$ cat src/rtl/nand_pipe_arbiter_pkg.sv
// Shared definitions for the NAND pipeline arbiter: status codes,
// statistics counter width and the id-width helper.
package nand_pipe_arbiter_pkg;

    localparam logic [1:0] IDLE  = 2'd0;
    localparam logic [1:0] RUN   = 2'd1;
    localparam logic [1:0] STALL = 2'd2;

    localparam int CNT_W = 8;

    // ceil(log2(n)), never below 1 so a 2-requester id is still 1 bit
    function automatic int clog2(input int n);
        int r;
        r = 0;
        while ((1 << r) < n) r++;
        return (r < 1) ? 1 : r;
    endfunction

endpackage

$ cat src/rtl/nand_pipe_arbiter_if.sv
// Requester and response handshake bundle of the NAND pipeline arbiter.
// master = requesters/consumer side, slave = arbiter side.
interface nand_pipe_arbiter_if #(
    parameter int NUM_REQ = 2,
    parameter int WIDTH   = 1,
    parameter int IDW     = nand_pipe_arbiter_pkg::clog2(NUM_REQ)
) ();

    logic [NUM_REQ-1:0]       req_valid;
    logic [NUM_REQ*WIDTH-1:0] req_a;
    logic [NUM_REQ*WIDTH-1:0] req_b;
    logic [NUM_REQ-1:0]       req_ready;
    logic                     rsp_valid;
    logic [WIDTH-1:0]         rsp_data;
    logic [IDW-1:0]           rsp_id;
    logic                     rsp_ready;

    modport master (
        output req_valid, req_a, req_b, rsp_ready,
        input  req_ready, rsp_valid, rsp_data, rsp_id
    );

    modport slave (
        input  req_valid, req_a, req_b, rsp_ready,
        output req_ready, rsp_valid, rsp_data, rsp_id
    );

endinterface

$ cat src/rtl/nand_pipe_arbiter_rr_arbiter.sv
// Combinational round-robin picker: lowest valid index at or above ptr,
// otherwise lowest valid index overall (wrap-around).
module rr_arbiter #(
    parameter int NUM_REQ = 2,
    parameter int IDW     = 1
) (
    input  logic [NUM_REQ-1:0] valid,
    input  logic [IDW-1:0]     ptr,
    output logic [NUM_REQ-1:0] grant,
    output logic [IDW-1:0]     idx
);

    logic [IDW-1:0] lo_idx, hi_idx;
    logic           lo_hit, hi_hit;

    always_comb begin
        lo_idx = '0;
        hi_idx = '0;
        lo_hit = 1'b0;
        hi_hit = 1'b0;
        for (int j = NUM_REQ - 1; j >= 0; j--) begin
            if (valid[j]) begin
                lo_idx = IDW'(j);
                lo_hit = 1'b1;
                if (IDW'(j) >= ptr) begin
                    hi_idx = IDW'(j);
                    hi_hit = 1'b1;
                end
            end
        end
    end

    assign idx = hi_hit ? hi_idx : lo_idx;

    always_comb begin
        grant = '0;
        for (int j = 0; j < NUM_REQ; j++)
            grant[j] = lo_hit && (idx == IDW'(j));
    end

endmodule

$ cat src/rtl/nand_pipe_arbiter.sv
// Round-robin sequencer for a shared two-register NAND pipeline.
// Optional NAND_PIPE_ARBITER_STATS_EN adds grant_cnt and stall_cnt.
module nand_pipe_arbiter
    import nand_pipe_arbiter_pkg::*;
#(
    parameter int NUM_REQ = 2,
    parameter int WIDTH   = 1
) (
    input  logic clk,
    input  logic rst,
    nand_pipe_arbiter_if.slave bus,
    output logic busy
`ifdef NAND_PIPE_ARBITER_STATS_EN
    ,
    output logic [NUM_REQ*CNT_W-1:0] grant_cnt,
    output logic [CNT_W-1:0]         stall_cnt
`endif
);

    localparam int IDW = clog2(NUM_REQ);

    logic               adv, accept;
    logic [NUM_REQ-1:0] gnt;
    logic [IDW-1:0]     gidx, rr_ptr, ptr_nxt;
    logic [WIDTH-1:0]   sel_a, sel_b;
    logic               s1_valid, s2_valid;
    logic [WIDTH-1:0]   s1_a, s1_b, s2_data;
    logic [IDW-1:0]     s1_id, s2_id;
    logic [1:0]         state, state_nxt;
    logic               n1, n2;

    // rst gating keeps req_ready low for the whole reset window
    assign adv = !rst && (!s2_valid || bus.rsp_ready);

    rr_arbiter #(.NUM_REQ(NUM_REQ), .IDW(IDW)) u_arb (
        .valid (bus.req_valid & {NUM_REQ{adv}}),
        .ptr   (rr_ptr),
        .grant (gnt),
        .idx   (gidx)
    );

    assign accept        = |gnt;
    assign bus.req_ready = gnt;
    assign ptr_nxt = (gidx == IDW'(NUM_REQ - 1)) ? '0 : gidx + IDW'(1);

    always_comb begin
        sel_a = '0;
        sel_b = '0;
        for (int i = 0; i < NUM_REQ; i++) begin
            if (gnt[i]) begin
                sel_a = bus.req_a[i*WIDTH +: WIDTH];
                sel_b = bus.req_b[i*WIDTH +: WIDTH];
            end
        end
    end

    always_comb begin
        n1 = adv ? accept : s1_valid;
        n2 = adv ? s1_valid : s2_valid;
        state_nxt = RUN;
        unique case (1'b1)
            (!n1 && !n2):           state_nxt = IDLE;
            (n2 && !bus.rsp_ready): state_nxt = STALL;
            default:                state_nxt = RUN;
        endcase
    end

    always_ff @(posedge clk or posedge rst) begin
        if (rst) begin
            s1_valid <= 1'b0;
            s1_a     <= '0;
            s1_b     <= '0;
            s1_id    <= '0;
            s2_valid <= 1'b0;
            s2_data  <= '0;
            s2_id    <= '0;
            rr_ptr   <= '0;
            state    <= IDLE;
        end else begin
            state <= state_nxt;
            if (adv) begin
                s2_valid <= s1_valid;
                if (s1_valid) begin
                    s2_data <= ~(s1_a & s1_b);
                    s2_id   <= s1_id;
                end
                s1_valid <= accept;
                if (accept) begin
                    s1_a   <= sel_a;
                    s1_b   <= sel_b;
                    s1_id  <= gidx;
                    rr_ptr <= ptr_nxt;
                end
            end
        end
    end

    assign bus.rsp_valid = s2_valid;
    assign bus.rsp_data  = s2_data;
    assign bus.rsp_id    = s2_id;
    assign busy          = (state != IDLE);

`ifdef NAND_PIPE_ARBITER_STATS_EN
    logic [CNT_W-1:0] gcnt [NUM_REQ];
    logic [CNT_W-1:0] scnt;

    always_ff @(posedge clk or posedge rst) begin
        if (rst) begin
            for (int i = 0; i < NUM_REQ; i++) gcnt[i] <= '0;
            scnt <= '0;
        end else begin
            for (int i = 0; i < NUM_REQ; i++)
                if (gnt[i] && gcnt[i] != '1)
                    gcnt[i] <= gcnt[i] + CNT_W'(1);
            if (state == STALL && scnt != '1)
                scnt <= scnt + CNT_W'(1);
        end
    end

    for (genvar g = 0; g < NUM_REQ; g++) begin : g_cnt
        assign grant_cnt[g*CNT_W +: CNT_W] = gcnt[g];
    end
    assign stall_cnt = scnt;
`endif

endmodule
$ cat src/flat_wrapper.sv
// flat-port wrapper written by rule: the top's interface ports become plain ports
module nand_pipe_arbiter_flat import nand_pipe_arbiter_pkg::*;
#(
    parameter int NUM_REQ = 2,
    parameter int WIDTH   = 1
)
  (clk, rst, busy, bus_req_valid, bus_req_a, bus_req_b, bus_rsp_ready, bus_req_ready, bus_rsp_valid, bus_rsp_data, bus_rsp_id);
  nand_pipe_arbiter_if #(.NUM_REQ(NUM_REQ), .WIDTH(WIDTH)) bus_i ();
  input  logic clk;
  input  logic rst;
  output logic busy;
  input wire logic [$bits(bus_i.req_valid)-1:0] bus_req_valid;
  input wire logic [$bits(bus_i.req_a)-1:0] bus_req_a;
  input wire logic [$bits(bus_i.req_b)-1:0] bus_req_b;
  input wire logic [$bits(bus_i.rsp_ready)-1:0] bus_rsp_ready;
  output wire logic [$bits(bus_i.req_ready)-1:0] bus_req_ready;
  output wire logic [$bits(bus_i.rsp_valid)-1:0] bus_rsp_valid;
  output wire logic [$bits(bus_i.rsp_data)-1:0] bus_rsp_data;
  output wire logic [$bits(bus_i.rsp_id)-1:0] bus_rsp_id;
  assign bus_i.req_valid = bus_req_valid;
  assign bus_i.req_a = bus_req_a;
  assign bus_i.req_b = bus_req_b;
  assign bus_i.rsp_ready = bus_rsp_ready;
  assign bus_req_ready = bus_i.req_ready;
  assign bus_rsp_valid = bus_i.rsp_valid;
  assign bus_rsp_data = bus_i.rsp_data;
  assign bus_rsp_id = bus_i.rsp_id;
  nand_pipe_arbiter #(.NUM_REQ(NUM_REQ), .WIDTH(WIDTH)) u_core (.clk(clk), .rst(rst), .bus(bus_i), .busy(busy));
endmodule
$ cat config.mk
export PLATFORM = asap7
export DESIGN_NAME = nand_pipe_arbiter_flat
export DESIGN_NICKNAME = d
export VERILOG_FILES = /design/src/rtl/nand_pipe_arbiter_pkg.sv /design/src/rtl/nand_pipe_arbiter_if.sv /design/src/rtl/nand_pipe_arbiter_rr_arbiter.sv /design/src/rtl/nand_pipe_arbiter.sv /design/src/flat_wrapper.sv
export SDC_FILE = /design/constraint.sdc
export NUM_CORES = 1
export LEC_CHECK = 0
export BUFFER_PORTS_ARGS = -buffer_cell BUFx3_ASAP7_75t_R
export CORE_MARGIN = 1.2
export CORE_UTILIZATION = 53
export CORNER = WC
export DETAILED_ROUTE_END_ITERATION = 16
export PLACE_DENSITY = 0.82
export SETUP_SLACK_MARGIN = 30.0
export SYNTH_ARGS = -nofsm -noshare
export SYNTH_HDL_FRONTEND = slang
export SYNTH_SLANG_ARGS = --single-unit
$ cat constraint.sdc
# times in ps, capacitances in fF
create_clock -name clk -period 340 [get_ports clk]
set_input_delay 51 -clock clk [delete_from_list [all_inputs] [get_ports clk]]
set_output_delay 51 -clock clk [all_outputs]
set_load 1 [all_outputs]
### Word level (Yosys, flattened, before mapping)

Index checks and enable logic that the tools add are counted.

* register bits: 10
* output and inout bits: 6
* word-level logic and storage cells: 46

* add/sub/neg operators: 1
* $lt $le $gt $ge: 1
* muxes and demuxes: 16
* bitwise gates (word level): 4
* reductions and logical operators: 15

Operators by type and width (count)
* two-way mux 1 bit: 15
* logical AND 1 bit: 5
* logical NOT 1 bit: 5
* case mux 2 bit (2 select lines): 1
* AND reduction 2 bit: 2
* bitwise AND 2 bit: 1
* NOT 1 bit: 2
* nonzero test 2 bit: 1
* OR reduction 2 bit: 1
* adder 1 bit, second input constant: 1
* bitwise AND 1 bit: 1
* greater-or-equal comparator 1 bit, first input constant: 1
* logical OR 1 bit: 1

### Logic depth before layout (Yosys ltp)

Gate-level depths: netlist (run 1).

* depth in word-level cells: 15
* gate-level depth with buffers: 5
* gate-level depth less buffers: 3

### Modules after synthesis

Synthesis (run 1) repeated with hierarchy kept, for this count alone.

* cells, all modules: 62
* area, all modules: 8.865 um^2

Modules (own cells, without submodules)
* nand_pipe_arbiter: instances 1, cells each 58, area each 8.515 um^2, sequential area each 3.791 um^2
* rr_arbiter: instances 1, cells each 4, area each 0.350 um^2, sequential area each 0.000 um^2

### Worst setup path after synthesis (run 1)

Ideal clock, no wire load.

* path kind: reg-to-output
* start point: reg u_core.s2_valid (netlist: u_core.bus.rsp_valid)
* end point: out bus_req_ready[1]
* arrival time: 268.6 ps
* required time: 289.0 ps
* path slack: 20.4 ps
* stages on the path, launching flop included: 6
* path through: DFFASRHQNx1 OR2x2 BUFx6f AND4x1 BUFx6f BUFx2

* cells in the longest elaborated chain, start to end: 9

Ends and longest elaborated chain
* start: declaration: line nand_pipe_arbiter.sv:26 `logic s1_valid, s2_valid;`
* start signal: assignment: line nand_pipe_arbiter.sv:82 `s2_valid <= s1_valid;`
* logical NOT 1 bit (*): line nand_pipe_arbiter.sv:33 `assign adv = !rst && (!s2_valid || bus.rsp_ready);`
* logical OR 1 bit (*): line nand_pipe_arbiter.sv:33
* logical AND 1 bit (*): line nand_pipe_arbiter.sv:33
* bitwise AND 2 bit (*): line nand_pipe_arbiter.sv:36 `.valid (bus.req_valid & {NUM_REQ{adv}}),`
* two-way mux 1 bit: line nand_pipe_arbiter_rr_arbiter.sv:22 `if (valid[j]) begin`
* two-way mux 1 bit: line nand_pipe_arbiter_rr_arbiter.sv:25 `if (IDW'(j) >= ptr) begin`
* two-way mux 1 bit: line nand_pipe_arbiter_rr_arbiter.sv:22
* two-way mux 1 bit (*): line nand_pipe_arbiter_rr_arbiter.sv:33 `assign idx = hi_hit ? hi_idx : lo_idx;`
* named net u_core.gidx: line nand_pipe_arbiter.sv:24 `logic [IDW-1:0] gidx, rr_ptr, ptr_nxt;`
* logical AND 1 bit (*): line nand_pipe_arbiter_rr_arbiter.sv:38 `grant[j] = lo_hit && (idx == IDW'(j));`
* end: declaration: line flat_wrapper.sv:16 `output wire logic [$bits(bus_i.req_ready)-1:0] bus_req_ready;`

Mark *: on every way through the listed nets, which the timed path passes. The rest lies on a longest branch.

### Worst setup path in the final report (run 1)

* start point: reg u_core.s2_valid (netlist: u_core.bus.rsp_valid)
* end point: out bus_req_ready[0]

* cells in the longest elaborated chain, start to end: 10

Ends and longest elaborated chain (line)
* logical NOT 1 bit (*): nand_pipe_arbiter.sv:33
* logical OR 1 bit (*): nand_pipe_arbiter.sv:33
* logical AND 1 bit (*): nand_pipe_arbiter.sv:33
* bitwise AND 2 bit (*): nand_pipe_arbiter.sv:36
* two-way mux 1 bit: nand_pipe_arbiter_rr_arbiter.sv:22
* two-way mux 1 bit: nand_pipe_arbiter_rr_arbiter.sv:25
* two-way mux 1 bit: nand_pipe_arbiter_rr_arbiter.sv:22
* two-way mux 1 bit: nand_pipe_arbiter_rr_arbiter.sv:33
* NOT 1 bit: nand_pipe_arbiter_rr_arbiter.sv:38
* logical AND 1 bit (*): nand_pipe_arbiter_rr_arbiter.sv:38

Mark *: on every way between the ends. The rest lies on a longest branch, timed or not.

==> results of run 1 <==
[cells in the mapped netlist]
cell | number | area share
AO21x1 | 2 | 0.019
OR2x2 | 2 | 0.019
TIEHIx1 | 1 | 0.0048
AO21x2 | 1 | 0.011
OR3x1 | 2 | 0.019
BUFx2 | 1 | 0.0080
AND5x1 | 3 | 0.039
OA31x2 | 3 | 0.072
NOR2x1 | 1 | 0.0096
INVx1 | 10 | 0.048
AOI21x1 | 6 | 0.077
NAND2x1 | 3 | 0.029
DFFASRHQNx1 | 10 | 0.42
BUFx6f | 3 | 0.048
NAND3x2 | 1 | 0.032
BUFx4f | 1 | 0.013
AND3x1 | 1 | 0.0096
OR2x6 | 1 | 0.019
AO31x2 | 2 | 0.051
OA21x2 | 2 | 0.022
AND4x1 | 1 | 0.011
AND4x2 | 1 | 0.013
INVx2 | 1 | 0.0064
[area by class of cell]
cell class	instances	area [µm²]
fillers	68	3.44
tie cells	10	0.437
flip-flops and latches	10	3.79
multi-input cells	32	4.29
inverters	11	0.496
well taps	28	0.816
clock buffers	3	0.219
repair buffers	22	1.82
[registers in the layout (all words and copies together) (netlist names)]
name / flops
u_core.bus.rsp_id: 1
u_core.s1_b: 1
u_core.bus.rsp_data: 1
u_core.rr_ptr: 1
u_core.s1_valid: 1
u_core.s1_a: 1
u_core.state: 2
u_core.bus.rsp_valid: 1
u_core.s1_id: 1
[metrics by stage]
stage	hold slack [ps]	setup WS [ps]	instances	instance area, µm²	TNS [ps]
3_3_place_gp	75.8	33.3	108	11.1	0
5_1_grt	8.84	-1.89	116	11.9	-1.89
3_5_place_dp	75.6	27.9	108	11.1	0
6_report	10.2	5.14	116	11.9	0
2_1_floorplan	59.0	23.9	68	9.55	0
4_1_cts	8.88	6.35	116	11.9	0
[where the power goes]
part	leakage [nW]	total (W)	internal (W)	switching, W
Combinational	76.9	0.0000363	0.0000199	0.0000163
Clock	2.83	0.0000155	0.00000705	0.00000845
Sequential	25.7	0.0000393	0.0000347	0.00000450
[cells in the final DEF, fill, tap and decap left out]
cell,count
AND3x1,1
AND4x2,2
AND5x1,3
AO21x1,2
AO21x2,1
AO31x2,2
AOI21x1,6
BUFx2,10
BUFx3,15
DFFASRHQNx1,10
INVx1,10
INVx2,1
NAND2x1,2
NAND2x2,1
NAND3x2,1
NOR2x1,1
OA21x2,2
OA31x2,3
OR2x2,1
OR2x6,2
OR3x1,2
TIEHIx1,10
[worst paths after layout]
check | to | slack, ps | cells past startpoint | startpoint
worst max-delay path | bus_req_ready[0] | 5 | 4 | u_core.bus.rsp_valid$_DFF_PP0_
worst min-delay path | u_core.rr_ptr$_DFFE_PP0P_ | 10 | 2 | rst
worst max register to register | u_core.s1_a$_DFFE_PP0P_ | 23 | 4 | u_core.bus.rsp_valid$_DFF_PP0_
worst min register to register | u_core.bus.rsp_id$_DFFE_PP0P_ | 84 | 1 | u_core.bus.rsp_id$_DFFE_PP0P_
max in group asynchronous | u_core.s1_a$_DFFE_PP0P_ | 243 | 3 | rst
min in group clk | u_core.state[1]$_DFF_PP0_ | 27 | 3 | bus_rsp_ready
[metal layers]
metal | up-vias | wire length (µm) | global-route usage
M6 | 0 | 0 | 0
M4 | 16 | 9 | 0.0240
M5 | 0 | 16 | 0.0359
M2 | 325 | 54 | 0.0883
M7 | - | 0 | 0
M3 | 30 | 75 | 0.0936
M1 | 245 | - | -
[worst max-delay path: cells and delay by family, from the launching register on]
family	cells	cell delay, ps
compound gates	1	18
simple gates	2	78
flops	1	100
buf+inv	1	30
[timing repair]
action                                  CTS  global route
hold endpoints to repair                  0             0
setup buffers                             5             0
pin swaps                                 4             4
resized for setup                         3             1
hold buffers                              0             0
endpoints found under the setup margin    2             5
[kinds of logic (layout without fill, tap and decap cells)]
logic type / count (synthesis) / after routing / share of synthesized area
flip-flops: 10 / 10 / 0.417
other: 1 / 10 / 0.00482
buffers and inverters: 16 / 36 / 0.124
AND/OR/NAND/NOR: 16 / 16 / 0.201
AO/OA/AOI/OAI: 16 / 16 / 0.254
==> results.cfg, run 1 <==
[outcome]
outcome = complete, no violations

[sta]
min_period_ps = 335
finalSetupViolations = 0
drv_slew = 0
rsz0062_at_grt = true
hold_violations = 0
max_freq_mhz = 2990
slew_headroom = 0.739
worst_clock_skew_ps = 3.40
worst_pin_slew_ps = 83.7
fin_crit_sh = 0.985

[worst_setup_path]
cp-start-kind = register
path_cells = OR2x6, NAND3x2, AOI21x1, BUFx3
cpPeakStageDelay_ps = 100
path_class = register to output port
cp.required_ps = 289
end_kind = output port
crit_arrival_ps = 284
worst-path-max-fanout = 4
slowest_stage = DFFASRHQNx1

[placement]
gp_congestion = 0.482
io_buffers = 14
place_hpwl_um = 125

[clock_network]
htreeDepth = 1
cts.sinks = 10
root_buffer = BUFx2
insertion_delay_ps = 57
cts_buffer_depth = 2
path_clk_slew_ps = 27
cts_tree = done
cts_buffers = 3

[finish]
area_growth_pct = 30.7
layout.nets = 99
drive_gt1_frac = 0.466
antennaDiodeCount = 0
postLayoutCoreUtil = 0.775

[synth]
syn_area_um2 = 9.08
syn_avg_cell_area_um2 = 0.154
post_synth_num_cell_types = 23
yosys_warnings = 1
synthCells = 59
seq_area_frac_synth = 0.417
synth-seq-cells = 10

[drt]
wl_per_cell_um = 1.34
drt_pass1_iterations = 2
dr.first_iter.drc_count = 3
drc_errors = 0
ant_nets = 0
vias = 616
viasPerCell = 5.31
wl_um = 155

[pwr]
power.total_w = 0.0000911
powerDensity_mw_per_mm2 = 7680
leakagePower_nw = 106
max-vdd-ir-drop_v = 0.00231

[global_route]
grt_max_degree = 14
grt_overflow_total = 0
grt_use_total = 0.0490
grt_first_pass_wirelength_um = 255
grt_pass1_vias = 638

[job]
drv_cap = 0

[floorplanning]
ios = 15
rows = 14
initial_core_util = 0.593
die_width_um = 6.54
chipHeight_um = 6.54
core-area_um2 = 15.3
die_area_um2 = 42.8

[worst_hold_path]
hp-class = input pin to asynchronous set/reset pin
Power figures use the tool's default switching activity.
==> run 2: changes to the inputs <==
--- a/config.mk
+++ b/config.mk
@@ -7,11 +7,13 @@
 export LEC_CHECK = 0
 export BUFFER_PORTS_ARGS = -buffer_cell BUFx3_ASAP7_75t_R
 export CORE_MARGIN = 1.2
-export CORE_UTILIZATION = 53
+export CORE_UTILIZATION = 52
 export CORNER = WC
 export DETAILED_ROUTE_END_ITERATION = 16
-export PLACE_DENSITY = 0.82
+export PLACE_DENSITY = 0.81
 export SETUP_SLACK_MARGIN = 30.0
 export SYNTH_ARGS = -nofsm -noshare
 export SYNTH_HDL_FRONTEND = slang
+export SYNTH_HIERARCHICAL = 1
+export SYNTH_MINIMUM_KEEP_SIZE = 0
 export SYNTH_SLANG_ARGS = --single-unit
==> run 2 against run 1 <==
  * The run now ends with setup timing unresolved
  * Sequential cell count unchanged
  * Die area down 0.34%
  * Clock skew up 0.24 ps
  * Largest power group unchanged
  * Highest routed layer unchanged
==> results.cfg, run 2 <==
[outcome]
outcome = complete, but fails checks
violations = setup timing

[finish]
layout_common_cells = 17 x BUFx3, 11 x BUFx2, 10 x INVx1, 10 x DFFASRHQNx1, 10 x TIEHIx1
antennaDiodeCount = 0
nFillCells = 77
layout.nets = 106
regMostFlops = u_core/state
multi_input_area_um2 = 3.98
postLayoutCoreUtil = 0.786
area_growth_pct = 35.7
largest_register_ffs = 2
drive_gt1_frac = 0.516
regArea_um2 = 3.79
mostFrequentLayoutCell = BUFx3

[pwr]
pwr-share-clk = 0.167
p_sw_frac = 0.312
netSwitchingPower_w = 0.0000291
max-vdd-ir-drop_v = 0.00262
seq_power_share = 0.442
leakagePower_nw = 124
p_int_w = 0.0000638
powerDensity_mw_per_mm2 = 7730
power.total_w = 0.0000930
p_comb_frac = 0.392

[global_route]
grt_pass1_vias = 644
grt_overflow_total = 0
grt_max_degree = 17
grt_first_pass_wirelength_um = 265
grt_use_total = 0.0525

[drt]
vias = 627
wl_per_cell_um = 1.20
ant_nets = 0
wl_um = 148
drc_errors = 0
dr.first_iter.drc_count = 22
viasPerCell = 5.10
drt_pass1_iterations = 2

[worst_setup_path]
r2r_slack_ps = -31
crit_arrival_ps = 401
cp-start-kind = register
rr_endpoint = u_core/s1_a$_DFFE_PP0P_
path_class = register to register
r2r_cells = 7
cp.required_ps = 369
end_kind = register
r2r-start = u_core/bus.rsp_valid$_DFF_PP0_
worst-path-max-fanout = 6

[sta]
max_freq_mhz = 2690
layout_setup_ws_ps = -31.5
worst_clock_skew_ps = 3.65
slew_headroom = 0.668
hold_violations = 0
min_period_ps = 371
rsz0062_at_grt = true
finalSetupViolations = 8
worst_pin_slew_ps = 106
fin_crit_sh = 1.09
drv_slew = 0

[floorplanning]
die_width_um = 6.53
die_area_um2 = 42.6
chipHeight_um = 6.53
core-area_um2 = 15.3
ios = 15
initial_core_util = 0.579
rows = 14

[clock_network]
path_clk_slew_ps = 26
root_buffer = BUFx2
cts_tree = done
htreeDepth = 1
cts.sinks = 10
cts_buffer_depth = 2
cts_hold_buf = 0
cts_buffers = 3
insertion_delay_ps = 58

[synth]
syn_area_um2 = 8.87
netlist_top_cells_area = DFFASRHQNx1 43%, OA21x2 6.9%, AO31x2 5.3%
synthCells = 62
post_synth_num_cell_types = 24
synth-seq-cells = 10
synth_top_flop_cell = DFFASRHQNx1
seq_area_frac_synth = 0.428
yosys_warnings = 34
yosysTopAreaCellShare = 0.428
synth_commonest_cells = 10 x DFFASRHQNx1, 10 x INVx1, 6 x OA21x2
postSynth.asyncResetShare = 1.00
syn_avg_cell_area_um2 = 0.143
synth_top_area_cell = DFFASRHQNx1

[worst_hold_path]
hp-class = input pin to asynchronous set/reset pin

[placement]
gp_congestion = 0.494
place_hpwl_um = 125
io_buffers = 14

[job]
drv_cap = 0
[run 2: cell types whose count changed in the layout (fill, tap and decap cells not counted), sizes merged, moves of 2 or more]
cell   change
OA21       +4
AND2       +4
BUF        +4
AND5       -3
AO21       -3
AO32       +2
OA31       -3
AND3       +2
AOI21      -2
[run 2: kinds of logic (layout without fill, tap and decap cells)]
family / after synthesis / count (layout) / synth area share
compound gates: 15 / 15 / 0.217
buf+inv: 17 / 41 / 0.118
flops: 10 / 10 / 0.428
other cells: 1 / 10 / 0.00493
simple gates: 19 / 19 / 0.232
[run 2: power groups by stage]
| stage | clock [W] | combinational (W) | sequential [W] |
|---|---|---|---|
| after floorplan | 0 | 0.0000271 | 0.0000416 |
| after global placement | 0 | 0.0000345 | 0.0000415 |
| after detailed placement | 0 | 0.0000348 | 0.0000417 |
| after CTS | 0.0000158 | 0.0000358 | 0.0000411 |
| after global routing | 0.0000168 | 0.0000386 | 0.0000418 |
| final | 0.0000155 | 0.0000364 | 0.0000411 |
[run 2: critical path, stage by stage, from the launching register on]
cell         delay, ps
DFFASRHQNx1         87
OR2x2               37
AND3x1              41
INVx2               15
OA21x2              47
OR2x6               48
NAND3x2             26
AO32x1              41
[run 2: worst max-delay path by stage]
stage | slack, ps | startpoint | cells past startpoint | endpoint
after floorplan | -133 | u_core/bus.rsp_valid$_DFF_PP0_ | 10 | u_core/s1_a$_DFFE_PP0P_
after global placement | -29 | u_core/bus.rsp_valid$_DFF_PP0_ | 7 | u_core/s1_a$_DFFE_PP0P_
after detailed placement | -33 | u_core/bus.rsp_valid$_DFF_PP0_ | 7 | u_core/s1_a$_DFFE_PP0P_
after CTS | -34 | u_core/bus.rsp_valid$_DFF_PP0_ | 6 | bus_req_ready[0]
after global routing | -45 | u_core/bus.rsp_valid$_DFF_PP0_ | 6 | bus_req_ready[0]
final | -31 | u_core/bus.rsp_valid$_DFF_PP0_ | 7 | u_core/s1_a$_DFFE_PP0P_
[run 2: cell type report]
cell class | count | area share
Clock buffer | 3 | 0.0182
Sequential cell | 10 | 0.315
Inverter | 12 | 0.0473
Timing Repair Buffer | 26 | 0.184
Tap cell | 28 | 0.0679
Tie cell | 10 | 0.0364
Multi-Input combinational cell | 34 | 0.331
[run 2: metal layers]
metal | vias to the layer above | global-route usage | wire length (µm)
M1 | 259 | - | -
M2 | 337 | 0.0946 | 55
M3 | 22 | 0.0996 | 73
M4 | 9 | 0.0210 | 10
M5 | 0 | 0.0451 | 9
M6 | 0 | 0 | 0
M7 | - | 0 | 0
[run 2: what timing repair did]
| action | in CTS | in global routing |
|---|---|---|
| setup buffers | 2 | 1 |
| resized for setup | 3 | 1 |
| pin swaps | 2 | 0 |
| setup endpoints to repair | 8 | 8 |
[run 2: through the flow]
step,cells,area [µm²],hold WS (ps),TNS [ps],worst slack [ps]
6_report,123,12.0,17.7,-204,-31.5
5_1_grt,123,12.0,15.7,-308,-44.8
4_1_cts,122,11.9,16.2,-220,-33.9
3_5_place_dp,117,11.5,82.7,-146,-33.5
3_3_place_gp,117,11.5,82.7,-117,-29.1
2_1_floorplan,71,9.33,43.8,-654,-133
